### config.mk
export PLATFORM = ihp-sg13g2
export DESIGN_NAME = seven_segment_scanner_flat
export DESIGN_NICKNAME = d
export VERILOG_FILES = /design/src/rtl/seven_segment_scanner_if.sv /design/src/rtl/seven_segment_scanner.sv /design/src/flat_wrapper.sv
export SDC_FILE = /design/constraint.sdc
export NUM_CORES = 1
export LEC_CHECK = 0
export ABC_AREA = 1
export BUFFER_PORTS_ARGS = -buffer_cell sg13g2_buf_4
export CORE_ASPECT_RATIO = 0.6
export CORE_MARGIN = 24
export CORE_UTILIZATION = 50
export DETAILED_ROUTE_END_ITERATION = 7
export PLACE_DENSITY_LB_ADDON = 0.15
export SLEW_MARGIN = 20
export SYNTH_ARGS = -nofsm -noshare
export SYNTH_HDL_FRONTEND = slang
export SYNTH_SLANG_ARGS = --single-unit
### constraint.sdc
create_clock -name clk -period 1.3 [get_ports clk]
set_input_delay 0.065 -clock clk [delete_from_list [all_inputs] [get_ports clk]]
set_output_delay 0.065 -clock clk [all_outputs]
set_load 0.01 [all_outputs]
### src/rtl/seven_segment_scanner_if.sv
// Load handshake between the processor output register and the scanner.
// The master drives the display word and load; the slave answers with ack.
interface seven_segment_scanner_if #(
  parameter int DIGITS = 4
);
  logic                  load;
  logic [4*DIGITS-1:0]   value;
  logic                  ack;

  modport master (
    output load,
    output value,
    input  ack
  );

  modport slave (
    input  load,
    input  value,
    output ack
  );
endinterface

### src/rtl/seven_segment_scanner.sv
// Time-multiplexed seven-segment scan controller sharing one decoder
// across DIGITS digits, with leading-zero blanking and a load/ack port.
module seven_segment_scanner #(
  parameter int DIGITS = 4,
  parameter int DIV    = 50000
) (
  input  logic                clk,
  input  logic                rst_n,
  seven_segment_scanner_if.slave bus,
  input  logic                blank_lz,
  output logic [3:0]          nibble,
  output logic [DIGITS-1:0]   digit_an_n
);

  localparam int CW = (DIV > 1) ? $clog2(DIV) : 1;
  localparam int IW = (DIGITS > 1) ? $clog2(DIGITS) : 1;

  logic [CW-1:0]       cnt;
  logic [IW-1:0]       idx;
  logic [4*DIGITS-1:0] disp;
  logic                tick;
  logic [DIGITS-1:0]   blank;
  logic                lead;

  assign tick = (cnt == CW'(DIV - 1));

  // A digit is blank while it and every digit above it are zero.
  always_comb begin
    blank = '0;
    lead  = blank_lz;
    for (int i = DIGITS - 1; i >= 1; i--) begin
      lead     = lead && (disp[4*i +: 4] == 4'h0);
      blank[i] = lead;
    end
  end

  always_ff @(posedge clk or negedge rst_n) begin
    if (!rst_n) begin
      cnt        <= '0;
      idx        <= '0;
      disp       <= '0;
      bus.ack    <= 1'b0;
      nibble     <= 4'h0;
      digit_an_n <= '1;
    end else begin
      cnt     <= tick ? '0 : cnt + 1'b1;
      bus.ack <= bus.load;
      if (tick) begin
        idx <= (idx == IW'(DIGITS - 1)) ? '0 : idx + 1'b1;
      end
      if (bus.load) begin
        disp <= bus.value;
      end
      nibble <= disp[{idx, 2'b00} +: 4];
      if (blank[idx]) begin
        digit_an_n <= '1;
      end else begin
        digit_an_n <= ~(DIGITS'(1) << idx);
      end
    end
  end

endmodule

### src/flat_wrapper.sv
// flat-port wrapper written by rule: the top's interface ports become plain ports
module seven_segment_scanner_flat 
#(
  parameter int DIGITS = 4,
  parameter int DIV    = 50000
)
  (clk, rst_n, blank_lz, nibble, digit_an_n, bus_load, bus_value, bus_ack);
  seven_segment_scanner_if #(.DIGITS(DIGITS)) bus_i ();
  input  logic clk;
  input  logic rst_n;
  input  logic blank_lz;
  output logic [3:0] nibble;
  output logic [DIGITS-1:0] digit_an_n;
  input wire logic [$bits(bus_i.load)-1:0] bus_load;
  input wire logic [$bits(bus_i.value)-1:0] bus_value;
  output wire logic [$bits(bus_i.ack)-1:0] bus_ack;
  assign bus_i.load = bus_load;
  assign bus_i.value = bus_value;
  assign bus_ack = bus_i.ack;
  seven_segment_scanner #(.DIGITS(DIGITS), .DIV(DIV)) u_core (.clk(clk), .rst_n(rst_n), .bus(bus_i), .blank_lz(blank_lz), .nibble(nibble), .digit_an_n(digit_an_n));
endmodule
==> results.py, run 1 <==
metrics = {
    "floorplanning": {
        "core_sq_mm": 0.00591,
        "placementRows": 15,
        "die_h_microns": 111,
        "die_area_sq_mm": 0.0168,
        "die_w_microns": 152,
        "start_util_pct": 55.2,
        "taps": 0,
        "io_pins": 29,
    },
    "drt": {
        "wirelength_mm": 6.25,
        "via_per_inst": 5.66,
        "ant_nets": 0,
        "via_count": 1365,
        "first_pass_iters": 5,
        "routed-wl-metal4_microns": 55,
        "wl_metal3_mm": 2.74,
        "wl_metal2_mm": 3.46,
        "drtIter0Drc": 88,
        "wire_per_inst_microns": 25.9,
        "route.detailed.drc": 0,
    },
    "power": {
        "p_switching_w": 0.000375,
        "leakage_nw": 137,
        "swShare_pct": 14.6,
        "power_frac_comb_pct": 5.3,
        "clockPowerShare_pct": 22.7,
        "ir_drop_mv": 7.99,
        "power_frac_seq_pct": 72.0,
        "intPower_w": 0.00219,
        "power-per-cell-area_mw_per_mm2": 611,
        "power.total_w": 0.00257,
    },
    "synthesis": {
        "synth_area_leaders": "dfrbpq_1 65%, mux2_1 7.8%, inv_1 3.3%, nand2_1 2.4%, a22oi_1 2.3%",
        "avgSynthCellArea_sq_um": 20.6,
        "ys_types": 23,
        "syn_nets": 178,
        "yosysTopAreaCellShare_pct": 64.6,
        "synth-seq-cells": 43,
        "netlist_instances": 158,
        "netlist_area_sq_mm": 0.00326,
        "yosysSeqAreaShare_pct": 64.6,
        "ys_warn_count": 1,
        "synth_top_cell_by_area": "dfrbpq_1",
    },
    "cts": {
        "cts_tree": "built",
        "clock_path_buffers": 2,
        "cts-root-buf": "buf_4",
        "clk_pin_slew_ns": 0.05,
        "clock_latency_ns": 0.24,
        "h-tree-depth": 3,
        "clock_sinks": 43,
        "cts_buffers": 9,
    },
    "global_routing": {
        "grt_pass1_wl_mm": 9.29,
        "overflow": 0,
        "grt_antenna_before_repair": 0,
        "grt_max_degree": 9,
        "grt_pass1_vias": 1424,
        "grt_use_total_pct": 5.04,
    },
    "worst_setup_path": {
        "slowest_stage": "dfrbpq_2",
        "rr_startpoint": "u_core.cnt[0]",
        "arrival_ns": 1.59,
        "worst-path-max-fanout": 2,
        "cp_cell_sequence": "nand2_2 > buf_1 > buf_1 > buf_1 > buf_1 > buf_1 > buf_1 > buf_1 > buf_1 > buf_1 > buf_1 > buf_1 > buf_1 > buf_1 > o21ai_1 > and2_1",
        "ff2ff_setup_slack_ns": -0.17,
        "start_kind": "flop",
        "crit_type": "reg -> reg",
        "worstRegToRegCells": 16,
        "critPathTopFamily": "buffers and inverters",
        "critPathRequiredTime_ns": 1.42,
        "r2r-end": "u_core.cnt[3]",
        "slowest_delay_ns": 0.20,
        "path_buf_inv": 13,
        "cpMostUsedCell": "buf_1",
        "endpoint_kind": "flop",
        "crit_start": "u_core.cnt[0]",
    },
    "sta": {
        "final.min_clock_period_ns": 1.47,
        "slew_violations": 0,
        "fmax_ghz": 0.679,
        "hold_viol": 0,
        "setup_viol": 5,
        "worst_pin_slew_ns": 0.292,
        "relSlewSlack_pct": 88.3,
        "post-route-period-util_pct": 113,
        "clock_skew_ns": 0.00760,
        "drv_fanout": 0,
        "setup_slack_ns": -0.173,
        "holdWs_ns": 0.0171,
        "rsz0062_at_grt": "true",
    },
    "run_status": {
        "violations": "setup timing",
        "status": "finished with violations",
    },
    "layout": {
        "area_growth_pct": 28.9,
        "diodes": 0,
        "drive_gt1_share_pct": 21.6,
        "nets": 256,
        "fillCellCount": 253,
    },
    "min_path": {
        "worstHoldStart": "bus_value[14]",
        "worstHoldPathCells": 2,
        "min_path_type": "in -> reg",
        "min_to": "u_core.disp[14]",
    },
    "placement": {
        "gp_congestion": 0.490,
        "port_buffers": 28,
        "dp_hpwl_mm": 4.44,
    },
    "flow_run": {
        "cap_viol_max_count": 0,
    },
}
## metrics by stage
stage / worst slack [ns] / utilization [%] / area (sq um) / std cells / setup TNS (ns)
after floorplan: -0.0577 / - / 3260 / 158 / -0.0729
after global placement: 0.0866 / 63.5 / 3750 / 197 / 0
after detailed placement: -0.0752 / 63.5 / 3750 / 197 / -0.109
after CTS: -0.0562 / 68.2 / 4030 / 223 / -0.0743
after global routing: -0.223 / 71.2 / 4200 / 241 / -0.977
final: -0.173 / 71.2 / 4200 / 241 / -0.439
## how the worst max path moves through the flow
stage	end	slack, ns	cells after the start
final	u_core.cnt[3]	-0.17	16
after global routing	u_core.cnt[3]	-0.22	16
after CTS	u_core.cnt[15]	-0.06	9
after detailed placement	u_core.cnt[15]	-0.08	9
after global placement	u_core.cnt[15]	0.09	9
after floorplan	u_core.cnt[15]	-0.06	9
## kinds of logic after synthesis
kind of cell    share of synthesized area (%)
compound gates                           4.55
xor+xnor                                 3.11
buf+inv                                  3.78
flops                                    64.6
mux                                      7.79
simple gates                             16.2
## state kept, by name, indices dropped and copies added (netlist names)
name and count:
u_core.idx 2, u_core.nibble 4, u_core.cnt 16, u_core.digit_an_n 4
u_core.bus.ack 1, u_core.disp 16
## power by group through the flow
| stage | clock [W] | combinational, W | sequential (W) |
|---|---|---|---|
| after floorplan | 0 | 0.0000464 | 0.00186 |
| after global placement | 0 | 0.000122 | 0.00187 |
| after detailed placement | 0 | 0.000125 | 0.00187 |
| after CTS | 0.000589 | 0.000132 | 0.00185 |
| after global routing | 0.000639 | 0.000148 | 0.00185 |
| final | 0.000582 | 0.000136 | 0.00185 |
## final cells by class
class                      instances  area [sq um]  share of cell area (%)
clock buffer                      11           145                    3.45
multi-input combinational         93          1050                    25.0
clock inverter                     5          27.2                   0.647
inverter                          20           109                    2.59
timing repair buffer              69           762                    18.1
sequential                        43          2110                    50.2
## Yosys cell counts (all sizes together)
master	number
a21oi	3
a22oi	7
and2	3
and3	1
buf	2
dfrbpq	43
inv	20
mux2	14
nand2	13
nand2b	3
nand3	6
nand4	2
nor2	10
nor2b	4
nor3	11
nor4	4
o21ai	5
xnor2	4
xor2	3
## metal layers
metal	vias to the layer above	share of wire [%]	global-route usage (%)
Metal5	-	0	0
Metal1	729	-	-
Metal2	617	55	12.7
Metal3	19	44	8.05
Metal4	0	0.88	0
## timing repair
action	4_1_cts	5_1_grt
endpoints found under the hold margin	3	3
setup buffers	7	15
endpoints found under the setup margin	3	5
hold buffers	3	3
gates resized for setup	1	5
## cells in the final DEF, fill, tap and decap left out, drive strengths merged
cell,n
xnor2,4
nand2b,3
nor2b,4
nor3,11
dlygate4sd3,6
and3,1
a22oi,7
nor4,4
mux2,14
xor2,3
nand3,6
nand4,2
and2,3
dfrbpq,43
nor2,10
nand2,13
o21ai,5
a21oi,3
inv,25
buf,74
(Power assumes the default switching activity.)
==> run 2: changes to the inputs <==
CORE_UTILIZATION = 35   (was 50)
SKIP_CTS_REPAIR_TIMING = 1   (was default)
==> run 2 against run 1 <==
  * The run now ends clean
  * Combinational power about the same
  * Count of clock-buffer cells in the layout is 2 lower
  * Power decreased by 1.0%
  * Routed wire length is 8.3% lower
  * Sequential cell count did not move
  * Via count is 6.2% lower
  * Clock power down 4.1%
  * Global-route usage down 1.1 points
  * First-iteration DRC count fell by 10%
  * Critical path depth down 7
  * Critical path type unchanged
  * Critical endpoint is now u_core.cnt[15]
  * Largest power group unchanged
==> results.py, run 2 (synthesis gave the netlist of run 1 again) <==
metrics = {
    "sta": {
        "post-route-period-util_pct": 96.8,
        "holdWs_ns": 0.0278,
        "relSlewSlack_pct": 88.5,
        "fmax_ghz": 0.795,
        "clock_skew_ns": 0.00249,
        "rsz0062_at_grt": "true",
        "hold_viol": 0,
        "worst_pin_slew_ns": 0.288,
        "drv_fanout": 0,
        "setup_viol": 0,
        "final.min_clock_period_ns": 1.26,
        "slew_violations": 0,
    },
    "global_routing": {
        "overflow": 0,
        "grt_antenna_before_repair": 0,
        "grt_max_degree": 9,
        "use_metal4_pct": 0,
        "grt_pass1_wl_mm": 9.14,
        "gr-usage-metal2_pct": 8.10,
        "grt_pass1_vias": 1413,
        "use_metal3_pct": 7.58,
        "busiest_layer": "Metal2",
        "grt_use_total_pct": 3.92,
    },
    "layout": {
        "final_cell_mix": "40 x dfrbpq_1, 37 x buf_4, 24 x inv_1, 24 x buf_1, 14 x mux2_1",
        "fillCellCount": 523,
        "area_growth_pct": 25.3,
        "final_cell_area_sq_mm": 0.00409,
        "drive_gt1_share_pct": 21.9,
        "multi_input_area_sq_mm": 0.00104,
        "diodes": 0,
        "nets": 245,
        "final_common_cell": "dfrbpq_1",
        "regArea_sq_mm": 0.00211,
        "reg.largest.list": "u_core.cnt x16, u_core.disp x16",
    },
    "drt": {
        "ant_nets": 0,
        "wire_per_inst_microns": 25.1,
        "via_count": 1280,
        "wirelength_mm": 5.73,
        "first_pass_iters": 4,
        "route.detailed.drc": 0,
        "via_per_inst": 5.61,
        "drtIter0Drc": 79,
    },
    "worst_setup_path": {
        "worstRegToRegCells": 9,
        "critPathRequiredTime_ns": 1.41,
        "rr_startpoint": "u_core.cnt[0]",
        "start_kind": "flop",
        "crit_type": "reg -> reg",
        "arrival_ns": 1.37,
        "endpoint_kind": "flop",
        "worst-path-max-fanout": 3,
        "crit_start": "u_core.cnt[0]",
    },
    "placement": {
        "gp_congestion": 0.499,
        "port_buffers": 28,
        "dpl-instance-area_sq_mm": 0.00376,
        "dp_hpwl_mm": 4.53,
    },
    "run_status": {
        "status": "complete, no violations",
    },
    "floorplanning": {
        "die_area_sq_mm": 0.0212,
        "taps": 0,
        "io_pins": 29,
        "start_util_pct": 36.5,
        "die_w_microns": 173,
        "placementRows": 19,
        "die_h_microns": 123,
        "core_sq_mm": 0.00893,
    },
    "min_path": {
        "worstHoldPathCells": 2,
        "worstHoldStart": "bus_value[11]",
        "min_path_type": "in -> reg",
    },
    "cts": {
        "cts_buffers": 9,
        "cts-root-buf": "buf_4",
        "h-tree-depth": 3,
        "clock_latency_ns": 0.23,
        "cts_tree": "built",
        "clk_pin_slew_ns": 0.04,
        "clock_sinks": 43,
        "clock_path_buffers": 2,
    },
    "flow_run": {
        "cap_viol_max_count": 0,
    },
    "power": {
        "ir_drop_mv": 8.03,
        "leakage_nw": 327,
        "power.total_w": 0.00254,
        "power-per-cell-area_mw_per_mm2": 621,
    },
}
[run 2: cell types whose count changed in the layout (fill, tap and decap cells not counted), sizes merged]
cell / delta
buf: -12
dlygate4sd3: -1
[run 2: path summary, 6_finish.rpt]
| check | to | slack [ns] |
|---|---|---|
| max in group asynchronous | u_core.disp[8] | 0.80 |
| hold reg to reg | u_core.cnt[1] | 0.29 |
| hold / removal | u_core.disp[11] | 0.03 |
| min in group asynchronous | u_core.cnt[6] | 0.05 |
| setup reg to reg | u_core.cnt[15] | 0.04 |
| setup / recovery | u_core.cnt[15] | 0.04 |
[run 2: final cells by class]
class,count,share of cell area (%)
sequential,43,51.7
multi-input combinational,93,25.3
timing repair buffer,58,16.4
clock buffer,9,3.20
inverter,20,2.71
clock inverter,5,0.666
[run 2: stage by stage]
step	setup slack [ns]	setup TNS (ns)	utilization, %	cells
after floorplan	-0.0577	-0.0729	-	158
after global placement	0.0594	0	42.2	199
after detailed placement	0.0104	0	42.2	199
after CTS	-0.00319	-0.00319	43.9	213
after global routing	-0.121	-0.365	45.8	228
final	0.0422	0	45.8	228
[run 2: critical path: stages, from the launching register on]
cell	delay, ns
dfrbpq_2	0.20
nand2_2	0.07
nor3_2	0.11
nand4_1	0.16
nor3_2	0.11
nand3_1	0.13
nor3_2	0.15
nand2_2	0.08
nand2b_2	0.04
nor2b_2	0.09
[run 2: power by group]
| part | internal (W) | switching [W] | total, W |
|---|---|---|---|
| Sequential | 0.00182 | 0.0000254 | 0.00185 |
| Clock | 0.000266 | 0.000292 | 0.000558 |
| Combinational | 0.0000848 | 0.0000485 | 0.000133 |
| Total | 0.00217 | 0.000366 | 0.00254 |
[run 2: routing by layer]
layer,part of all wire (%),routed length (microns)
Metal5,0,0
Metal4,0.73,42
Metal3,52,2950
Metal2,48,2740
==> run 3: changes to the inputs <==
PLACE_DENSITY_LB_ADDON = 0.25   (was 0.15)
==> run 3 against run 2 <==
  * Maximum frequency fell by 2.4%
  * Utilization fell by 0.22 points
  * Worst hold slack got worse by 0.0020 ns
  * Die area did not move
  * Power rose by 0.82%
  * Via count fell by 2.1%
  * Global-route usage fell by 0.11 points
  * Register-to-register slack got worse by 0.03 ns
  * Critical path depth did not move
  * Critical path type unchanged
  * Largest cell class unchanged
  * Largest power group unchanged
==> results.py, run 3 (synthesis gave the netlist of run 1 again) <==
metrics = {
    "run_status": {
        "status": "complete, no violations",
    },
    "worst_setup_path": {
        "cp.depth": 9,
        "crit_start": "u_core.cnt[1]",
        "slowest_delay_ns": 0.20,
        "critPathRequiredTime_ns": 1.41,
        "critPathCapture": "u_core.cnt[15]",
        "arrival_ns": 1.40,
        "slowest_stage": "dfrbpq_2",
        "start_kind": "flop",
        "cp_cell_sequence": "nand2_2 > nor3_2 > nand4_1 > nor3_2 > nand3_1 > nor3_2 > nand2_2 > nand2b_2 > nor2b_2",
        "worst-path-max-fanout": 4,
        "critPathTopFamily": "simple AND/OR/NAND/NOR gates",
        "crit_type": "reg -> reg",
        "ff2ff_setup_slack_ns": 0.01,
        "cpMostUsedCell": "nor3_2",
        "rr_startpoint": "u_core.cnt[1]",
        "path_buf_inv": 0,
        "endpoint_kind": "flop",
        "worstRegToRegCells": 9,
        "r2r-end": "u_core.cnt[15]",
    },
    "cts": {
        "cts-root-buf": "buf_4",
        "cts_tree": "built",
        "cts_buffers": 9,
        "h-tree-depth": 3,
        "clk_pin_slew_ns": 0.05,
        "clock_path_buffers": 2,
        "clock_sinks": 43,
        "clock_latency_ns": 0.23,
    },
    "floorplanning": {
        "die_h_microns": 123,
        "core_sq_mm": 0.00893,
        "io_pins": 29,
        "die_area_sq_mm": 0.0212,
        "start_util_pct": 36.5,
        "die_w_microns": 173,
        "placementRows": 19,
        "taps": 0,
    },
    "min_path": {
        "min_path_type": "in -> async",
    },
    "drt": {
        "via_per_inst": 5.57,
        "first_pass_iters": 4,
        "drtIter0Drc": 99,
        "via_count": 1253,
        "ant_nets": 0,
        "wire_per_inst_microns": 24.7,
        "wirelength_mm": 5.56,
        "route.detailed.drc": 0,
    },
    "sta": {
        "post-route-period-util_pct": 99.1,
        "fmax_ghz": 0.776,
        "setup_viol": 0,
        "hold_viol": 0,
        "worst_pin_slew_ns": 0.244,
        "setup_slack_ns": 0.0114,
        "rsz0062_at_grt": "true",
        "slew_violations": 0,
        "final.min_clock_period_ns": 1.29,
        "clock_skew_ns": 0.00561,
        "relSlewSlack_pct": 90.3,
        "drv_fanout": 0,
        "fin_tns_setup_ns": 0,
    },
    "global_routing": {
        "grt_pass1_wl_mm": 8.82,
        "grt_use_total_pct": 3.81,
        "overflow": 0,
        "grt_pass1_vias": 1385,
        "grt_max_degree": 9,
        "grt_antenna_before_repair": 0,
    },
    "layout": {
        "area_growth_pct": 24.7,
        "nets": 240,
        "reg.largest.list": "u_core.cnt x16, u_core.disp x16",
        "fillCellCount": 532,
        "drive_gt1_share_pct": 22.7,
        "final_common_cell": "dfrbpq_1",
        "diodes": 0,
        "multi_input_area_sq_mm": 0.00104,
        "regArea_sq_mm": 0.00211,
        "fin_util_pct": 45.6,
        "final_cell_mix": "40 x dfrbpq_1, 37 x buf_4, 24 x inv_1",
    },
    "placement": {
        "dp_hpwl_mm": 4.41,
        "gp_congestion": 0.509,
        "place_ws_ns": 0.00730,
        "port_buffers": 28,
    },
    "flow_run": {
        "cap_viol_max_count": 0,
    },
    "power": {
        "power-per-cell-area_mw_per_mm2": 630,
        "ir_drop_mv": 5.98,
        "leakage_nw": 326,
    },
}
[run 3: changes by cell type in the layout (fill, tap and decap cells not counted)]
cell	before	now
buf_2	1	2
nor2b_1	3	2
nand2_1	10	11
nand2_2	3	2
buf_1	24	20
nor2b_2	1	2
[run 3: final cells by class]
| class | instances | share of cell area, % |
|---|---|---|
| Clock buffer | 11 | 3.57 |
| Timing Repair Buffer | 53 | 15.7 |
| Inverter | 20 | 2.72 |
| Clock inverter | 5 | 0.669 |
| Sequential cell | 43 | 51.9 |
| Multi-Input combinational cell | 93 | 25.5 |
[run 3: metal layers]
metal,vias up,wire (microns),track usage [%]
Metal5,-,0,0
Metal4,0,12,0
Metal3,6,2790,6.98
Metal2,556,2760,8.35
Metal1,691,-,-
[run 3: how the worst min path moves through the flow]
stage                       start               to  slack [ns]  cells past startpoint
floorplan                bus_load   u_core.bus.ack         0.1                      0
global placement    bus_value[12]  u_core.disp[12]        0.23                      3
detailed placement  bus_value[13]  u_core.disp[13]        0.23                      3
CTS                 bus_value[13]  u_core.disp[13]       -0.01                      3
global route        bus_value[15]  u_core.disp[15]       0.003                      2
finish                      rst_n    u_core.cnt[9]        0.03                      1
[run 3: per-stage QoR]
step | hold slack [ns] | instances | area, sq um | total power [W]
2_1_floorplan | 0.0972 | 158 | 3260 | 0.00191
3_3_place_gp | 0.233 | 199 | 3770 | 0.00199
3_5_place_dp | 0.233 | 199 | 3770 | 0.00200
4_1_cts | -0.0128 | 215 | 3940 | 0.00257
5_1_grt | 0.00271 | 225 | 4070 | 0.00265
6_report | 0.0258 | 225 | 4070 | 0.00256
[run 3: power breakdown]
group	switching [W]	internal, W
logic	0.0000491	0.0000852
clock network	0.000295	0.000283
registers	0.0000254	0.00182
total	0.000370	0.00219
